--- src/rtl/coupling_pkg.sv ---
// Shared definitions for the coupling-cell phase meter: result field layout and FSM states.
package coupling_pkg;

  typedef enum logic {
    IDLE = 1'b0,
    WAIT = 1'b1
  } state_t;

  // Flag bit positions, counted upward from the top of the CNT_W-bit delta field
  localparam int RES_LEAD    = 0;
  localparam int RES_ANTI    = 1;
  localparam int RES_TIMEOUT = 2;

  function automatic int res_width(input int cnt_w);
    return cnt_w + 3;
  endfunction

endpackage

--- src/rtl/phase_result_fifo.sv ---
// Synchronous result FIFO; wrap-bit pointers, pop frees a slot for a same-cycle push when full.
module phase_result_fifo #(
  parameter int WIDTH = 15,
  parameter int DEPTH = 4
) (
  input  logic             clk,
  input  logic             rst,
  input  logic             i_push,
  input  logic [WIDTH-1:0] i_data,
  input  logic             i_pop,
  output logic [WIDTH-1:0] o_data,
  output logic             o_full,
  output logic             o_empty
);

  localparam int AW = $clog2(DEPTH);

  logic [WIDTH-1:0] r_mem [DEPTH];
  logic [AW:0]      r_wr;
  logic [AW:0]      r_rd;
  logic             w_do_pop;
  logic             w_do_push;

  assign o_empty   = (r_wr == r_rd);
  assign o_full    = (r_wr[AW] != r_rd[AW]) && (r_wr[AW-1:0] == r_rd[AW-1:0]);
  assign w_do_pop  = i_pop & ~o_empty;
  assign w_do_push = i_push & (~o_full | w_do_pop);
  // Storage is not reset; the empty flag masks whatever it holds
  assign o_data    = o_empty ? '0 : r_mem[r_rd[AW-1:0]];

  always_ff @(posedge clk) begin
    if (rst) begin
      r_wr <= '0;
      r_rd <= '0;
    end else begin
      if (w_do_push) r_wr <= r_wr + (AW+1)'(1);
      if (w_do_pop)  r_rd <= r_rd + (AW+1)'(1);
    end
  end

  always_ff @(posedge clk) begin
    if (w_do_push) r_mem[r_wr[AW-1:0]] <= i_data;
  end

endmodule

--- src/rtl/coupling_phase_meter.sv ---
// Far-end reader of a coupling wavefront line: timestamps sin/cin edges and queues signed
// lead/lag, polarity agreement and timeout per wavefront pair.
module coupling_phase_meter
  import coupling_pkg::*;
#(
  parameter int CNT_W       = 12,
  parameter int TIMEOUT     = 4095,
  parameter int FIFO_DEPTH  = 4,
  parameter int SYNC_STAGES = 2
) (
  input  logic             clk,
  input  logic             rst,
  input  logic             enable,
  input  logic             sin,
  input  logic             cin,
  input  logic             clr_ovf,
  output logic             res_valid,
  input  logic             res_ready,
  output logic [CNT_W+2:0] res_data,
  output logic             overflow,
  output logic             busy
);

  localparam int              RES_W = res_width(CNT_W);
  localparam logic [CNT_W-1:0] TMO  = CNT_W'(TIMEOUT);

  logic [SYNC_STAGES-1:0] r_sync_s;
  logic [SYNC_STAGES-1:0] r_sync_c;
  logic                   r_hist_s;
  logic                   r_hist_c;
  state_t                 r_state;
  logic [CNT_W-1:0]       r_cnt;
  logic                   r_lead_cin;
  logic                   r_lead_pol;
  logic                   r_ovf;

  logic             w_e_s, w_e_c, w_p_s, w_p_c;
  logic             w_fol_e, w_fol_p, w_ldr_e, w_ldr_p;
  logic             w_push, w_pop, w_full, w_empty, w_drop;
  logic [RES_W-1:0] w_push_data;

  // Stage: synchronizers and edge history (both lines see identical latency)
  always_ff @(posedge clk) begin
    if (rst) begin
      r_sync_s <= '0;
      r_sync_c <= '0;
      r_hist_s <= 1'b0;
      r_hist_c <= 1'b0;
    end else begin
      r_sync_s <= {r_sync_s[SYNC_STAGES-2:0], sin};
      r_sync_c <= {r_sync_c[SYNC_STAGES-2:0], cin};
      r_hist_s <= r_sync_s[SYNC_STAGES-1];
      r_hist_c <= r_sync_c[SYNC_STAGES-1];
    end
  end

  assign w_p_s   = r_sync_s[SYNC_STAGES-1];
  assign w_p_c   = r_sync_c[SYNC_STAGES-1];
  assign w_e_s   = w_p_s ^ r_hist_s;
  assign w_e_c   = w_p_c ^ r_hist_c;
  assign w_fol_e = r_lead_cin ? w_e_s : w_e_c;
  assign w_fol_p = r_lead_cin ? w_p_s : w_p_c;
  assign w_ldr_e = r_lead_cin ? w_e_c : w_e_s;
  assign w_ldr_p = r_lead_cin ? w_p_c : w_p_s;

  // Stage: decide whether this cycle closes a measurement
  always_comb begin
    w_push      = 1'b0;
    w_push_data = '0;
    if (enable) begin
      if (r_state == IDLE) begin
        if (w_e_s && w_e_c) begin
          w_push                          = 1'b1;
          w_push_data[CNT_W+RES_ANTI]     = w_p_s ^ w_p_c;
        end
      end else if (w_fol_e) begin
        w_push                          = 1'b1;
        w_push_data[CNT_W-1:0]          = r_cnt;
        w_push_data[CNT_W+RES_LEAD]     = r_lead_cin;
        w_push_data[CNT_W+RES_ANTI]     = w_fol_p ^ r_lead_pol;
      end else if (r_cnt == TMO) begin
        w_push                          = 1'b1;
        w_push_data[CNT_W-1:0]          = TMO;
        w_push_data[CNT_W+RES_LEAD]     = r_lead_cin;
        w_push_data[CNT_W+RES_TIMEOUT]  = 1'b1;
      end
    end
  end

  always_ff @(posedge clk) begin
    if (rst) begin
      r_state    <= IDLE;
      r_cnt      <= '0;
      r_lead_cin <= 1'b0;
      r_lead_pol <= 1'b0;
    end else if (!enable) begin
      r_state <= IDLE;
      r_cnt   <= '0;
    end else begin
      case (r_state)
        IDLE: begin
          if (w_e_s ^ w_e_c) begin
            r_state    <= WAIT;
            r_lead_cin <= w_e_c;
            r_lead_pol <= w_e_c ? w_p_c : w_p_s;
            r_cnt      <= CNT_W'(1);
          end
        end
        WAIT: begin
          if (w_fol_e || (r_cnt == TMO)) begin
            r_state <= IDLE;
            r_cnt   <= '0;
          end else if (w_ldr_e) begin
            r_lead_pol <= w_ldr_p;
            r_cnt      <= CNT_W'(1);
          end else begin
            r_cnt <= r_cnt + CNT_W'(1);
          end
        end
        default: r_state <= IDLE;
      endcase
    end
  end

  // Stage: result queue and sticky overflow (a drop beats a same-cycle clear)
  assign w_pop  = res_ready & ~w_empty;
  assign w_drop = w_push & w_full & ~w_pop;

  always_ff @(posedge clk) begin
    if (rst)          r_ovf <= 1'b0;
    else if (w_drop)  r_ovf <= 1'b1;
    else if (clr_ovf) r_ovf <= 1'b0;
  end

  phase_result_fifo #(
    .WIDTH (RES_W),
    .DEPTH (FIFO_DEPTH)
  ) u_fifo (
    .clk     (clk),
    .rst     (rst),
    .i_push  (w_push),
    .i_data  (w_push_data),
    .i_pop   (w_pop),
    .o_data  (res_data),
    .o_full  (w_full),
    .o_empty (w_empty)
  );

  assign res_valid = ~w_empty;
  assign overflow  = r_ovf;
  assign busy      = (r_state != IDLE);

endmodule
--- config.mk ---
export PLATFORM = asap7
export DESIGN_NAME = coupling_phase_meter
export DESIGN_NICKNAME = d
export VERILOG_FILES = /design/src/rtl/coupling_pkg.sv /design/src/rtl/phase_result_fifo.sv /design/src/rtl/coupling_phase_meter.sv
export SDC_FILE = /design/constraint.sdc
export NUM_CORES = 1
export LEC_CHECK = 0
export BUFFER_PORTS_ARGS = -buffer_cell BUFx2_ASAP7_75t_R
export CAP_MARGIN = 20
export CORE_UTILIZATION = 45
export CORNER = TC
export CTS_BUF_LIST = BUFx2_ASAP7_75t_R BUFx4_ASAP7_75t_R BUFx8_ASAP7_75t_R
export DETAILED_ROUTE_END_ITERATION = 12
export GPL_ROUTABILITY_DRIVEN = 1
export HOLD_SLACK_MARGIN = 2.0
export SYNTH_ARGS = -nofsm -noshare
export SYNTH_HDL_FRONTEND = slang
export SYNTH_SLANG_ARGS = --single-unit
--- constraint.sdc ---
# times in ps, capacitances in fF
create_clock -name clk -period 696 [get_ports clk]
set_clock_uncertainty 10 [all_clocks]
set_input_delay 0 -clock clk [delete_from_list [all_inputs] [get_ports clk]]
set_output_delay 0 -clock clk [all_outputs]
set_load 1 [all_outputs]
# ---- Word-level counts from Yosys, hierarchy flattened
# Memory sizes are Yosys's and may differ from the RTL's. A register that Yosys moved wholly into a read port is not among the register bits.
# Index checks and enable logic that the tools add are counted.
dict set report word_totals {
  ram_bits 60
  n_memories 1
  output_inout_bits 18
  regBits 28
  elab_cells 82
  in_bits 7
}
dict set report classes {
  n_addsub 3
  n_mux 37
  bitwise 16
  eq_ne 7
  n_reduce_logical 7
}
# memory depth word_bits rd rd_clocked_by_memory_dff write_ports line
set memory_table {}
lappend memory_table {u_fifo.r_mem 4 15 1 1 1 phase_result_fifo.sv:18} ;# logic [WIDTH-1:0] r_mem [DEPTH];
# op n
set ops {}
lappend ops {{13-bit 2-to-1 mux} 3}
lappend ops {{12-bit 2-to-1 mux} 3}
lappend ops {{15-bit 2-to-1 mux} 2}
lappend ops {{1-bit 2-to-1 mux} 24}
lappend ops {{12-bit one-hot mux with 2 select lines} 1}
lappend ops {{12-bit by 1-bit adder with 12-bit output, second input constant} 1}
lappend ops {{12-bit equality test, second input constant} 1}
lappend ops {{3-bit by 1-bit adder with 3-bit output, second input constant} 2}
lappend ops {{1-bit bitwise AND} 5}
lappend ops {{1-bit NOT} 5}
lappend ops {{1-bit bitwise XOR} 5}
lappend ops {{2-bit 2-to-1 mux} 2}
lappend ops {{2-bit by 1-bit inequality test with 1-bit output, second input constant} 2}
lappend ops {{1-bit one-hot mux with 2 select lines} 2}
lappend ops {{4-bit AND reduction} 1}
lappend ops {{3-bit equality test} 1}
lappend ops {{3-bit AND reduction} 1}
lappend ops {{2-bit equality test} 1}
lappend ops {{1-bit logical AND} 2}
lappend ops {{2-bit inequality test, second input constant} 1}
lappend ops {{2-bit nonzero test} 1}
lappend ops {{2-bit OR reduction} 1}
lappend ops {{1-bit logical OR} 1}
lappend ops {{1-bit inequality test} 1}
lappend ops {{1-bit bitwise OR} 1}

# ---- Logic depth before layout (Yosys ltp)
# Gate-level depths: netlist (run 1).
dict set report logic_depth {
  depth_word 8
  ltp_mapped 8
}

# ---- Modules after synthesis
# Synthesis (run 1) repeated with hierarchy kept, for this count alone.
dict set report unflattened {
  hier_cells 549
  hier_area_um2 67.083
}
# mod seq_area_each_um2 n_inst area_per_inst_um2 cells_per_inst
set modules_own_cells {}
lappend modules_own_cells {phase_result_fifo 19.829 1 47.487 397}
lappend modules_own_cells {coupling_phase_meter 6.415 1 19.596 152}

# ---- Worst setup path before layout (run 1)
# No wires, ideal clock.
dict set report synth_timing {
  kind {register -> register}
  startpoint {register r_cnt[0]}
  endpoint {memory u_fifo.r_mem[3][0]}
  path_slack_ps 373.8
  path_stages_with_launch 9
  setup_time_ps 17.9
  path_buffers 2
  required_time_ps 668.1
  arrival_ps 294.4
  path_cell_list {DFFHQNx1 > BUFx6f > OR4x2 > OR3x2 > OR2x6 > AO21x2 > BUFx6f > NAND2x1 > OA21x2}
}
dict set report synth_between {
  elab_chain_len 8
}
# item line
set synth_rtl {}
lappend synth_rtl {{start, declared} coupling_phase_meter.sv:32} ;# logic [CNT_W-1:0] r_cnt;
lappend synth_rtl {{start signal, assigned} coupling_phase_meter.sv:117} ;# r_cnt <= r_cnt + CNT_W'(1);
lappend synth_rtl {{12-bit equality test} coupling_phase_meter.sv:81} ;# end else if (r_cnt == TMO) begin
lappend synth_rtl {{1-bit 2-to-1 mux} coupling_phase_meter.sv:81}
lappend synth_rtl {{1-bit 2-to-1 mux} coupling_phase_meter.sv:76} ;# end else if (w_fol_e) begin
lappend synth_rtl {{1-bit 2-to-1 mux} coupling_phase_meter.sv:71} ;# if (r_state == IDLE) begin
lappend synth_rtl {{1-bit 2-to-1 mux} coupling_phase_meter.sv:70} ;# if (enable) begin
lappend synth_rtl {{1-bit bitwise AND} phase_result_fifo.sv:27} ;# assign w_do_push = i_push & (~o_full | w_do_pop);
lappend synth_rtl {{1-bit 2-to-1 mux} phase_result_fifo.sv:42} ;# if (w_do_push) r_mem[r_wr[AW-1:0]] <= i_data;
lappend synth_rtl {{1-bit 2-to-1 mux (implied by the code)} phase_result_fifo.sv:42}
lappend synth_rtl {{end, declared} phase_result_fifo.sv:18}
# Several ways; a longest one is shown, not always the timed one.

# ---- Worst setup path after layout (run 1)
dict set report layout_timing {
  startpoint {register r_state, in the netlist busy}
  endpoint {memory u_fifo.r_mem[2][6]}
}
dict set report layout_between {
  elab_chain_len 5
}
# item line
set layout_rtl {}
lappend layout_rtl {{start, declared} coupling_phase_meter.sv:31} ;# state_t r_state;
lappend layout_rtl {{start signal, assigned} coupling_phase_meter.sv:92} ;# r_state <= IDLE;
lappend layout_rtl {{start signal, assigned} coupling_phase_meter.sv:97} ;# r_state <= IDLE;
lappend layout_rtl {{start signal, assigned} coupling_phase_meter.sv:103} ;# r_state <= WAIT;
lappend layout_rtl {{1-bit 2-to-1 mux} coupling_phase_meter.sv:71}
lappend layout_rtl {{1-bit 2-to-1 mux} coupling_phase_meter.sv:70}
lappend layout_rtl {{1-bit bitwise AND} phase_result_fifo.sv:27}
lappend layout_rtl {{1-bit 2-to-1 mux} phase_result_fifo.sv:42}
lappend layout_rtl {{1-bit 2-to-1 mux (implied by the code)} phase_result_fifo.sv:42}
# Several ways; a longest one is shown, not always the timed one.

==> reports/qor.yml, run 1 <==
outcome:
  status: "completed"
setup_path:
  cpMaxStageDelayCell: "AO21x1"
  crit_cells: 5
  critPathKind: "flop to flop"
  worst_ep_arrival_time_ps: 489
  critPathTopFamily: "compound AO/OA/AOI/OAI gates"
  required_ps: 738
  critical_path_buf_inv_count: 1
  cpPeakStageDelay_ps: 121
  cp_max_fo: 30
  r2r_cells: 5
  path_cells: "INVx1, NAND2x1, OR2x6, AO21x1, OA21x2"
  crit_path_start_kind: "flop"
  endpoint_kind: "flop"
drt:
  drc: 0
  routed_wl_um: 1101
  m4_length_um: 56
  first_pass_iters: 3
  wl_m3_um: 513
  vias_per_cell: 6.684
  vias: 4224
  dr.max_layer_used: "M5"
  drt_iter0_markers: 52
  ant_nets: 0
  wl_m2_um: 500
  avgRoutedWirePerCell_um: 1.742
synthesis:
  yosys_register_bits: 90
  synthFlopType: "DFFHQNx1"
  ys_top_cells_by_area: "DFFHQNx1 (40%), NAND2x1 (15%), OA21x2 (13%)"
  synth_cells: 512
  yosys.area.top_type_share_pct: 40.01
  syn_avg_cell_area_sq_um: 0.1281
  synth_nets: 519
  async_flop_share_pct: 0
  synth.yosys.seq_area_share_pct: 40.01
  yosysMostFrequentCell: "NAND2x1"
  synth_warnings: 1
  synth_top_area_cell: "DFFHQNx1"
  synth.cell_area_sq_um: 65.60
  synth_common_cells: "NAND2x1 (112), DFFHQNx1 (90), OA21x2 (86)"
  synthDistinctLibCells: 33
timing:
  finalHoldViolCount: 0
  fin_setup_tns_ps: 0
  finalWorstSetupSlack_ps: 249.5
  worst_pin_slew_ps: 257.5
  period_share_pct: 64.15
  rsz0062_at_grt: "false"
  finalSetupViolCount: 0
  maxSlewViolCount: 0
  hold_ws_ps: 5.431
  fmax_mhz: 2240
  slew_headroom_pct: 19.52
  period_needed_ps: 446.5
min_path:
  min_path_type: "input port to flop"
  hold_depth: 6
cells_and_area:
  design_area_sq_um: 70.42
  diodes: 0
  finalNonFillerCells: 632
  syn2layout_area_growth_pct: 7.358
  drive_above_1_share_pct: 39.89
  nNetsFinal: 546
cts:
  htreeDepth: 3
  cts_resized: 0
  clockBufferDepth: 2
  numCtsBuffers: 9
  cts_tree: "built"
  worstSkewPairLatency_ps: 66
  clk_pin_slew_ps: 28
  clkSinkCount: 90
  clock_tree.root_cell: "BUFx4"
floorplan:
  dieHeight_um: 14.07
  io-pin-count: 25
  dieArea_sq_um: 198.0
  initial_core_util_pct: 45.85
  placementRows: 44
  coreArea_sq_um: 143.1
  die_x_um: 14.07
global_routing:
  grt_start_max_net_pins: 33
  grt_pass1_wl_um: 1795
  overflow: 0
  grt_usage_pct: 7.074
  grt_pass1_vias: 3863
pwr:
  power_leakage_nw: 61.62
  ir_drop_mv: 1.363
  powerDensity_nw_per_um2: 5204
placement:
  port-buffer-count: 24
  dp_cells: 593
  detailed_place_hpwl_um: 726.7
  pre_cts_slack_ps: 254.8
  place_area_sq_um: 67.05
  gp_congestion: 0.5316
job:
  maxCapViolCount: 0
## what timing repair did
item,in CTS,in global routing
endpoints found under the setup margin,0,0
hold buffers,23,0
setup buffers,0,0
hold endpoints to repair,25,0
## tightest hold or removal path, cell delays in order
cell	delay, ps
BUFx2	15
BUFx2	18
BUFx2	18
NAND2x1	17
OAI21x1	11
AND3x1	19
## flip-flops by register name, indices dropped and copies added, names as in the netlist, named ones only
register	count
r_sync_c	2
r_cnt	12
busy	1
r_hist_c	1
overflow	1
r_lead_pol	1
r_lead_cin	1
u_fifo.r_wr	3
u_fifo.r_mem	60
u_fifo.r_rd	3
r_sync_s	2
r_hist_s	1
## stage by stage
step | total power [W] | utilization (%)
floorplan | 0.0002741 | -
global placement | 0.0002794 | 46.87
detailed placement | 0.0002803 | 46.87
CTS | 0.0003690 | 49.23
global route | 0.0003783 | 49.23
finish | 0.0003665 | 49.23
## layout by cell type, fill, tap and decap left out, drive strengths merged, types with 3 or more instances in the layout
cell type / count
OR3: 21
AO21: 9
AND4: 4
OA21: 86
DFFHQN: 90
XNOR2: 8
XOR2: 4
AND3: 12
NOR2: 13
OA211: 33
AOI211: 3
OR2: 5
NAND2: 112
OAI21: 7
AND2: 10
OR4: 9
BUF: 61
INV: 49
## layout make-up
type | count | area [sq um]
Clock buffer | 13 | 1.414
Tap cell | 88 | 2.566
Fill cell | 777 | 72.64
Clock inverter | 3 | 0.2770
Inverter | 46 | 2.012
Sequential cell | 90 | 26.26
Timing Repair Buffer | 48 | 3.514
Multi-Input combinational cell | 344 | 34.38
## layer usage
layer	up-vias	track usage [%]
M7	-	0
M6	0	0
M5	0	2.619
M3	137	13.58
M2	2301	16.66
M1	1760	-
M4	26	1.720
## worst paths after layout
| path | slack (ps) | to | start |
|---|---|---|---|
| setup reg to reg | 250 | u_fifo.r_mem[2][6] | busy |
| setup / recovery | 250 | u_fifo.r_mem[2][6] | busy |
| hold / removal | 5 | flop | res_ready |
| hold reg to reg | 39 | r_sync_c[1] | r_sync_c[0] |
## report_power, final
group | internal [W] | switching (W) | leakage (nW) | total [W]
clock network | 0.0000380 | 0.0000526 | 2.02 | 0.0000906
registers | 0.000181 | 0.0000164 | 20.4 | 0.000198
logic | 0.0000510 | 0.0000271 | 39.2 | 0.0000782
## logic make-up after synthesis
kind of cell	count (synthesis)	share of synthesized area, %
compound gates	143	23.52
xor+xnor	12	2.934
fa+ha+maj	1	0.2000
buf+inv	78	7.579
flops	90	40.01
simple gates	188	25.76
No activity file was read; power rests on OpenSTA's default activity.
==> run 2: changes to the inputs <==
ABC_AREA = 1   (was default)
clock period = 450 ps   (was 696 ps; I/O delays follow)
==> reports/qor.yml, run 2 <==
synthesis:
  yosys.area.top_type_share_pct: 29.97  # -10 points
  ys_top_cells_by_area: "DFFHQNx1 (30%), NOR3x1 (11%), NOR2x2 (10%)"
  async_flop_share_pct: 0  # unchanged
  synth.yosys.seq_area_share_pct: 29.97  # -10 points
  yosysMostFrequentCell: "DFFHQNx1"
  syn_avg_cell_area_sq_um: 0.1319  # +2.9%
  synth_warnings: 1  # unchanged
  yosys_register_bits: 90  # unchanged
  synthFlopType: "DFFHQNx1"
  synth_top_area_cell: "DFFHQNx1"
  synth_common_cells: "DFFHQNx1 (90), INVx1 (83), OA21x2 (80)"
  synth_nets: 671  # +29%
  synth_cells: 664  # +30%
  synthDistinctLibCells: 29  # -12%
  synth.cell_area_sq_um: 87.57  # +33%
setup_path:
  crit_path_start_kind: "flop"
  r2r_cells: 9  # +4
  endpoint_kind: "flop"
  crit_path_end: "u_fifo.r_mem[1][2]"
  cp_max_fo: 63  # +110%
  critPathKind: "flop to flop"
  reg2reg_slack_ps: 50  # -200 ps
  crit_path_start: "r_cnt[0]"
  worst_r2r_endpoint: "u_fifo.r_mem[1][2]"
  rr_startpoint: "r_cnt[0]"
  worst_ep_arrival_time_ps: 442  # -47 ps
  required_ps: 492  # -246 ps
cts:
  cts_tree: "built"
  numCtsBuffers: 9  # unchanged
  htreeDepth: 3  # unchanged
  clkSinkCount: 90  # unchanged
  clock_tree.root_cell: "BUFx4"
  post-cts-setup-buffers: 0  # unchanged
  cts_hold_buf: 25  # +8.7%
  clk_pin_slew_ps: 27  # about the same
  cts_resized: 0  # unchanged
  clockBufferDepth: 2  # unchanged
  worstSkewPairLatency_ps: 65  # about the same
drt:
  ant_nets: 0  # unchanged
  drt_iter0_markers: 76  # +46%
  first_pass_iters: 3  # unchanged
  drc: 0  # unchanged
  vias_per_cell: 6.650  # -0.50%
  avgRoutedWirePerCell_um: 1.957  # +12%
  routed_wl_um: 1556  # +41%
  vias: 5287  # +25%
pwr:
  ir_drop_mv: 2.258  # +66%
  power_frac_seq_pct: 47.5  # -6.4 points
  power_leakage_nw: 81.54  # +32%
  powerDensity_nw_per_um2: 6526  # +25%
  combPwrFrac_pct: 27.3  # +6.0 points
  clockPowerShare_pct: 25.2  # +0.5 points
  p_int_w: 0.0004276  # +58%
  total_power_w: 0.0005980  # +63%
  switchingPower_w: 0.0001703  # +77%
  swShare_pct: 28.48  # +2.2 points
floorplan:
  dieHeight_um: 15.95  # +13%
  coreArea_sq_um: 191.1  # +34%
  io-pin-count: 25  # unchanged
  die_x_um: 15.95  # +13%
  initial_core_util_pct: 45.82  # about the same
  placementRows: 51  # +16%
  dieArea_sq_um: 254.4  # +28%
cells_and_area:
  fill_cells: 1009  # +30%
  seq_area_sq_um: 26.24  # about the same
  largest_reg_flops: 60  # unchanged
  nNetsFinal: 695  # +27%
  multi_input_area_sq_um: 52.04  # +51%
  diodes: 0  # unchanged
  layout_commonest_cell: "DFFHQNx1"
  final_cell_mix: "DFFHQNx1 (90), INVx1 (83), OA21x2 (80)"
  drive_above_1_share_pct: 36.65  # -3.2 points
  syn2layout_area_growth_pct: 4.646
placement:
  pre_cts_slack_ps: 78.77  # -176.0 ps
  detailed_place_hpwl_um: 1012  # +39%
  port-buffer-count: 24  # unchanged
  gp_congestion: 0.5301  # -0.28%
outcome:
  status: "completed"
timing:
  rsz0062_at_grt: "false"
  finalSetupViolCount: 0  # unchanged
  slew_headroom_pct: 23.35  # +3.8 points
  fmax_mhz: 2500  # +12%
  worst_pin_slew_ps: 245.3  # -12.25 ps
  period_needed_ps: 400.0  # -46.43 ps
  maxSlewViolCount: 0  # unchanged
  finalHoldViolCount: 0  # unchanged
  fin_setup_tns_ps: 0  # unchanged
  period_share_pct: 88.90  # +25 points
  finalWorstSetupSlack_ps: 49.96  # -199.6 ps
min_path:
  hold_depth: 6  # unchanged
  min_path_type: "input port to flop"
global_routing:
  overflow: 0  # unchanged
  grt_pass1_vias: 4996  # +29%
  grt_pass1_wl_um: 2496  # +39%
  grt_start_max_net_pins: 64  # +94%
  grt_usage_pct: 7.892  # +0.82 points
job:
  maxCapViolCount: 0  # unchanged
## run 2: changes by cell type after synthesis, moves of 7 or more
cell,change
NAND2x1,-77
AOI21x1,+74
NOR2x2,+63
NOR3x1,+58
INVx1,+37
OA211x2,-33
NOR2x1,+28
XOR2x2,+11
OAI21x1,+9
BUFx2,+7
BUFx6f,+7
OR4x1,-7
## run 2: kinds of logic (layout without fill, tap and decap cells)
kind of cell | Yosys count | in the layout | share of synthesized area [%]
and+or+nand+nor | 243 | 243 | 33.70
AOI/OAI and AO/OA | 179 | 179 | 22.41
buffers and inverters | 134 | 163 | 10.61
DFF | 90 | 90 | 29.97
xor gates and xnor gates | 18 | 18 | 3.313
## run 2: worst min-delay path by stage
stage                   start        endpoint  slack, ps
floorplan                 cin     r_sync_c[0]         -3
global placement          cin     r_sync_c[0]         14
detailed placement        cin     r_sync_c[0]         14
CTS                 res_ready  u_fifo.r_rd[0]          4
global route        res_ready  u_fifo.r_rd[0]          5
finish              res_ready  u_fifo.r_rd[0]          7
## run 2: through the flow
step / hold WS [ps] / instance area, sq um / instances / utilization, %
floorplan: -2.938 / 87.57 / 664 / -
global placement: 14.07 / 87.98 / 754 / 46.04
detailed placement: 14.00 / 87.98 / 754 / 46.04
CTS: 3.878 / 91.64 / 795 / 47.95
global route: 5.402 / 91.64 / 795 / 47.95
finish: 7.424 / 91.64 / 795 / 47.95
## run 2: worst max-delay path: stages, from the launching register on
cell and delay [ps]:
DFFHQNx1 78, NOR2x2 31, NAND2x1 38, NOR2x1 18
NAND2x1 28, AOI21x1 17, OAI21x1 17, BUFx10 40
NOR3x1 45, NOR2x2 14
## run 2: cell type report
type	instances	area share (%)
clock buffers	15	1.925
clock inverters	1	0.07955
inverters	88	4.280
multi-input cells	440	56.79
flip-flops and latches	90	28.64
well taps	102	3.246
repair buffers	59	5.044
## run 2: per-layer routing
layer  GRT usage, %  vias up  wire length, um
M1                -     2182                -
M2            17.93     2938              654
M3            16.81      130              810
M4            1.325       37               58
M5            1.982        0               32
M6                0        0                0
M7                0        -                0
## run 2: power by group through the flow
stage	clock [W]	sequential [W]	combinational, W
final	0.000151	0.000284	0.000163
after global routing	0.000160	0.000285	0.000172
after CTS	0.000153	0.000284	0.000165
after detailed placement	0	0.000295	0.000161
after global placement	0	0.000295	0.000160
after floorplan	0	0.000293	0.000154
==> run 3: changes to the inputs <==
CORE_MARGIN = 3   (was default)
==> reports/qor.yml, run 3 (synthesis gave the netlist of run 2 again) <==
setup_path:
  critPathTopFamily: "simple AND/OR/NAND/NOR gates"
  path_cells: "XNOR2x1, NAND2x2, NAND2x2, AOI21x1, OAI21x1, BUFx10, NOR3x1, NOR2x2"
  cpMaxStageDelayCell: "DFFHQNx1"
  critPathKind: "flop to flop"
  critical_path_buf_inv_count: 1  # unchanged
  crit_path_start_kind: "flop"
  cpPeakStageDelay_ps: 81  # +3 ps
  required_ps: 492  # about the same
  endpoint_kind: "flop"
  cp_max_fo: 63  # unchanged
  worst_ep_arrival_time_ps: 425  # -17 ps
  cp_common_cell: "NAND2x2"
timing:
  rsz0062_at_grt: "false"
  slew_headroom_pct: 25.64  # +2.3 points
  maxSlewViolCount: 0  # unchanged
  worst_pin_slew_ps: 238.0  # -7.323 ps
  period_needed_ps: 383.1  # -16.98 ps
  fmax_mhz: 2611  # +4.4%
  finalHoldViolCount: 0  # unchanged
  period_share_pct: 85.12  # -3.8 points
  finalSetupViolCount: 0  # unchanged
  fin_setup_tns_ps: 0  # unchanged
  finalWorstSetupSlack_ps: 66.94  # +16.98 ps
cts:
  cts_hold_buf: 24  # -4.0%
  htreeDepth: 3  # unchanged
  numCtsBuffers: 9  # unchanged
  cts_tree: "built"
  cts_resized: 0  # unchanged
  post-cts-setup-buffers: 0  # unchanged
  clockBufferDepth: 2  # unchanged
  worstSkewPairLatency_ps: 66  # about the same
  clock_tree.root_cell: "BUFx4"
  clkSinkCount: 90  # unchanged
  clk_pin_slew_ps: 28  # about the same
cells_and_area:
  layout_commonest_cell: "DFFHQNx1"
  finalNonFillerCells: 791  # -0.50%
  final_cell_mix: "DFFHQNx1 (90), INVx1 (83), OA21x2 (80)"
  drive_above_1_share_pct: 36.47  # -0.18 points
  largest_reg_flops: 60  # unchanged
  syn2layout_area_growth_pct: 4.030
  diodes: 0  # unchanged
  nNetsFinal: 693  # -0.29%
global_routing:
  m2_usage_pct: 10.52  # -7.4 points
  m4_usage_pct: 1.243  # -0.082 points
  grt_pass1_vias: 4962  # -0.68%
  grt_start_max_net_pins: 64  # unchanged
  busiest_layer: "M2"
  overflow: 0  # unchanged
  grt_usage_pct: 4.809  # -3.1 points
  grt_pass1_wl_um: 2464  # -1.3%
  grt_util_m3_pct: 10.35  # -6.5 points
floorplan:
  io-pin-count: 25  # unchanged
  dieHeight_um: 19.95  # +25%
  coreArea_sq_um: 187.4  # -2.0%
  dieArea_sq_um: 398.0  # +56%
  initial_core_util_pct: 46.74  # +0.92 points
  die_x_um: 19.95  # +25%
  placementRows: 50  # -2.0%
placement:
  pre_cts_slack_ps: 79.35  # +0.5740 ps
  gp_congestion: 0.5185  # -2.2%
  dp_cells: 751  # -0.40%
  port-buffer-count: 24  # unchanged
  detailed_place_hpwl_um: 1043  # +3.1%
pwr:
  swShare_pct: 29.80  # +1.3 points
  p_int_w: 0.0004061  # -5.0%
  ir_drop_mv: 1.664  # -26%
  total_power_w: 0.0005787  # -3.2%
  combPwrFrac_pct: 28.2  # +0.9 points
  clockPowerShare_pct: 22.7  # -2.5 points
  power_leakage_nw: 80.71  # -1.0%
  powerDensity_nw_per_um2: 6352  # -2.7%
  power_frac_seq_pct: 49.1  # +1.6 points
  switchingPower_w: 0.0001724  # +1.2%
drt:
  vias: 5254  # -0.62%
  ant_nets: 0  # unchanged
  routed_wl_um: 1551  # -0.32%
  m4_length_um: 75  # +29%
  wl_m3_um: 809  # -0.12%
  drc: 0  # unchanged
  wl_m2_um: 640  # -2.1%
  first_pass_iters: 3  # unchanged
  avgRoutedWirePerCell_um: 1.961  # +0.18%
  vias_per_cell: 6.642  # -0.12%
  drt_iter0_markers: 94  # +24%
job:
  maxCapViolCount: 0  # unchanged
outcome:
  status: "completed"
min_path:
  min_path_type: "input port to flop"
-- run 3: cell count changes in the layout (fill, tap and decap cells not counted) --
| cell | before | now |
|---|---|---|
| INVx3 | 1 | 2 |
| BUFx2 | 51 | 49 |
| BUFx3 | 8 | 7 |
| BUFx8 | 4 | 1 |
| INVx4 | 0 | 1 |
| INVx2 | 5 | 7 |
-- run 3: final cells by class --
class,instances,area [sq um]
Fill cell,993,96.26
Multi-Input combinational cell,440,52.04
Sequential cell,90,26.24
Timing Repair Buffer,57,4.461
Inverter,88,3.922
Tap cell,100,2.916
Clock buffer,11,1.166
Clock inverter,5,0.3499
-- run 3: worst min-delay path: cells and delay by family --
| family | cells | cell delay (ps) |
|---|---|---|
| buffers and inverters | 3 | 47 |
| and+or+nand+nor | 3 | 51 |
-- run 3: through the flow --
step / util (%) / cell area (sq um) / hold slack [ps]
6_report: 48.62 / 91.10 / 5.269
5_1_grt: 48.62 / 91.10 / 3.289
4_1_cts: 48.62 / 91.10 / 2.342
3_5_place_dp: 46.88 / 87.83 / 14.13
3_3_place_gp: 46.88 / 87.83 / 13.91
2_1_floorplan: - / 87.57 / -2.938
-- run 3: routing by layer --
layer / share of wire (%) / up-vias
M5: 1.6 / 0
M1: - / 2178
M3: 52 / 133
M4: 4.8 / 27
M2: 41 / 2916
M6: 0 / 0
M7: 0 / -
-- run 3: worst paths after layout --
check              start                 end  slack [ps]  cells after the start
max          r_sync_s[1]  u_fifo.r_mem[0][4]          67                      8
min            res_ready      u_fifo.r_rd[0]           5                      6
min reg2reg  r_sync_c[0]         r_sync_c[1]          39                      1
max reg2reg  r_sync_s[1]  u_fifo.r_mem[0][4]          67                      8
-- run 3: power groups by stage --
stage | clock network (W) | registers (W) | logic [W]
floorplan | 0 | 0.000293 | 0.000154
global placement | 0 | 0.000295 | 0.000160
detailed placement | 0 | 0.000295 | 0.000161
CTS | 0.000135 | 0.000284 | 0.000165
global route | 0.000141 | 0.000285 | 0.000172
finish | 0.000132 | 0.000284 | 0.000163
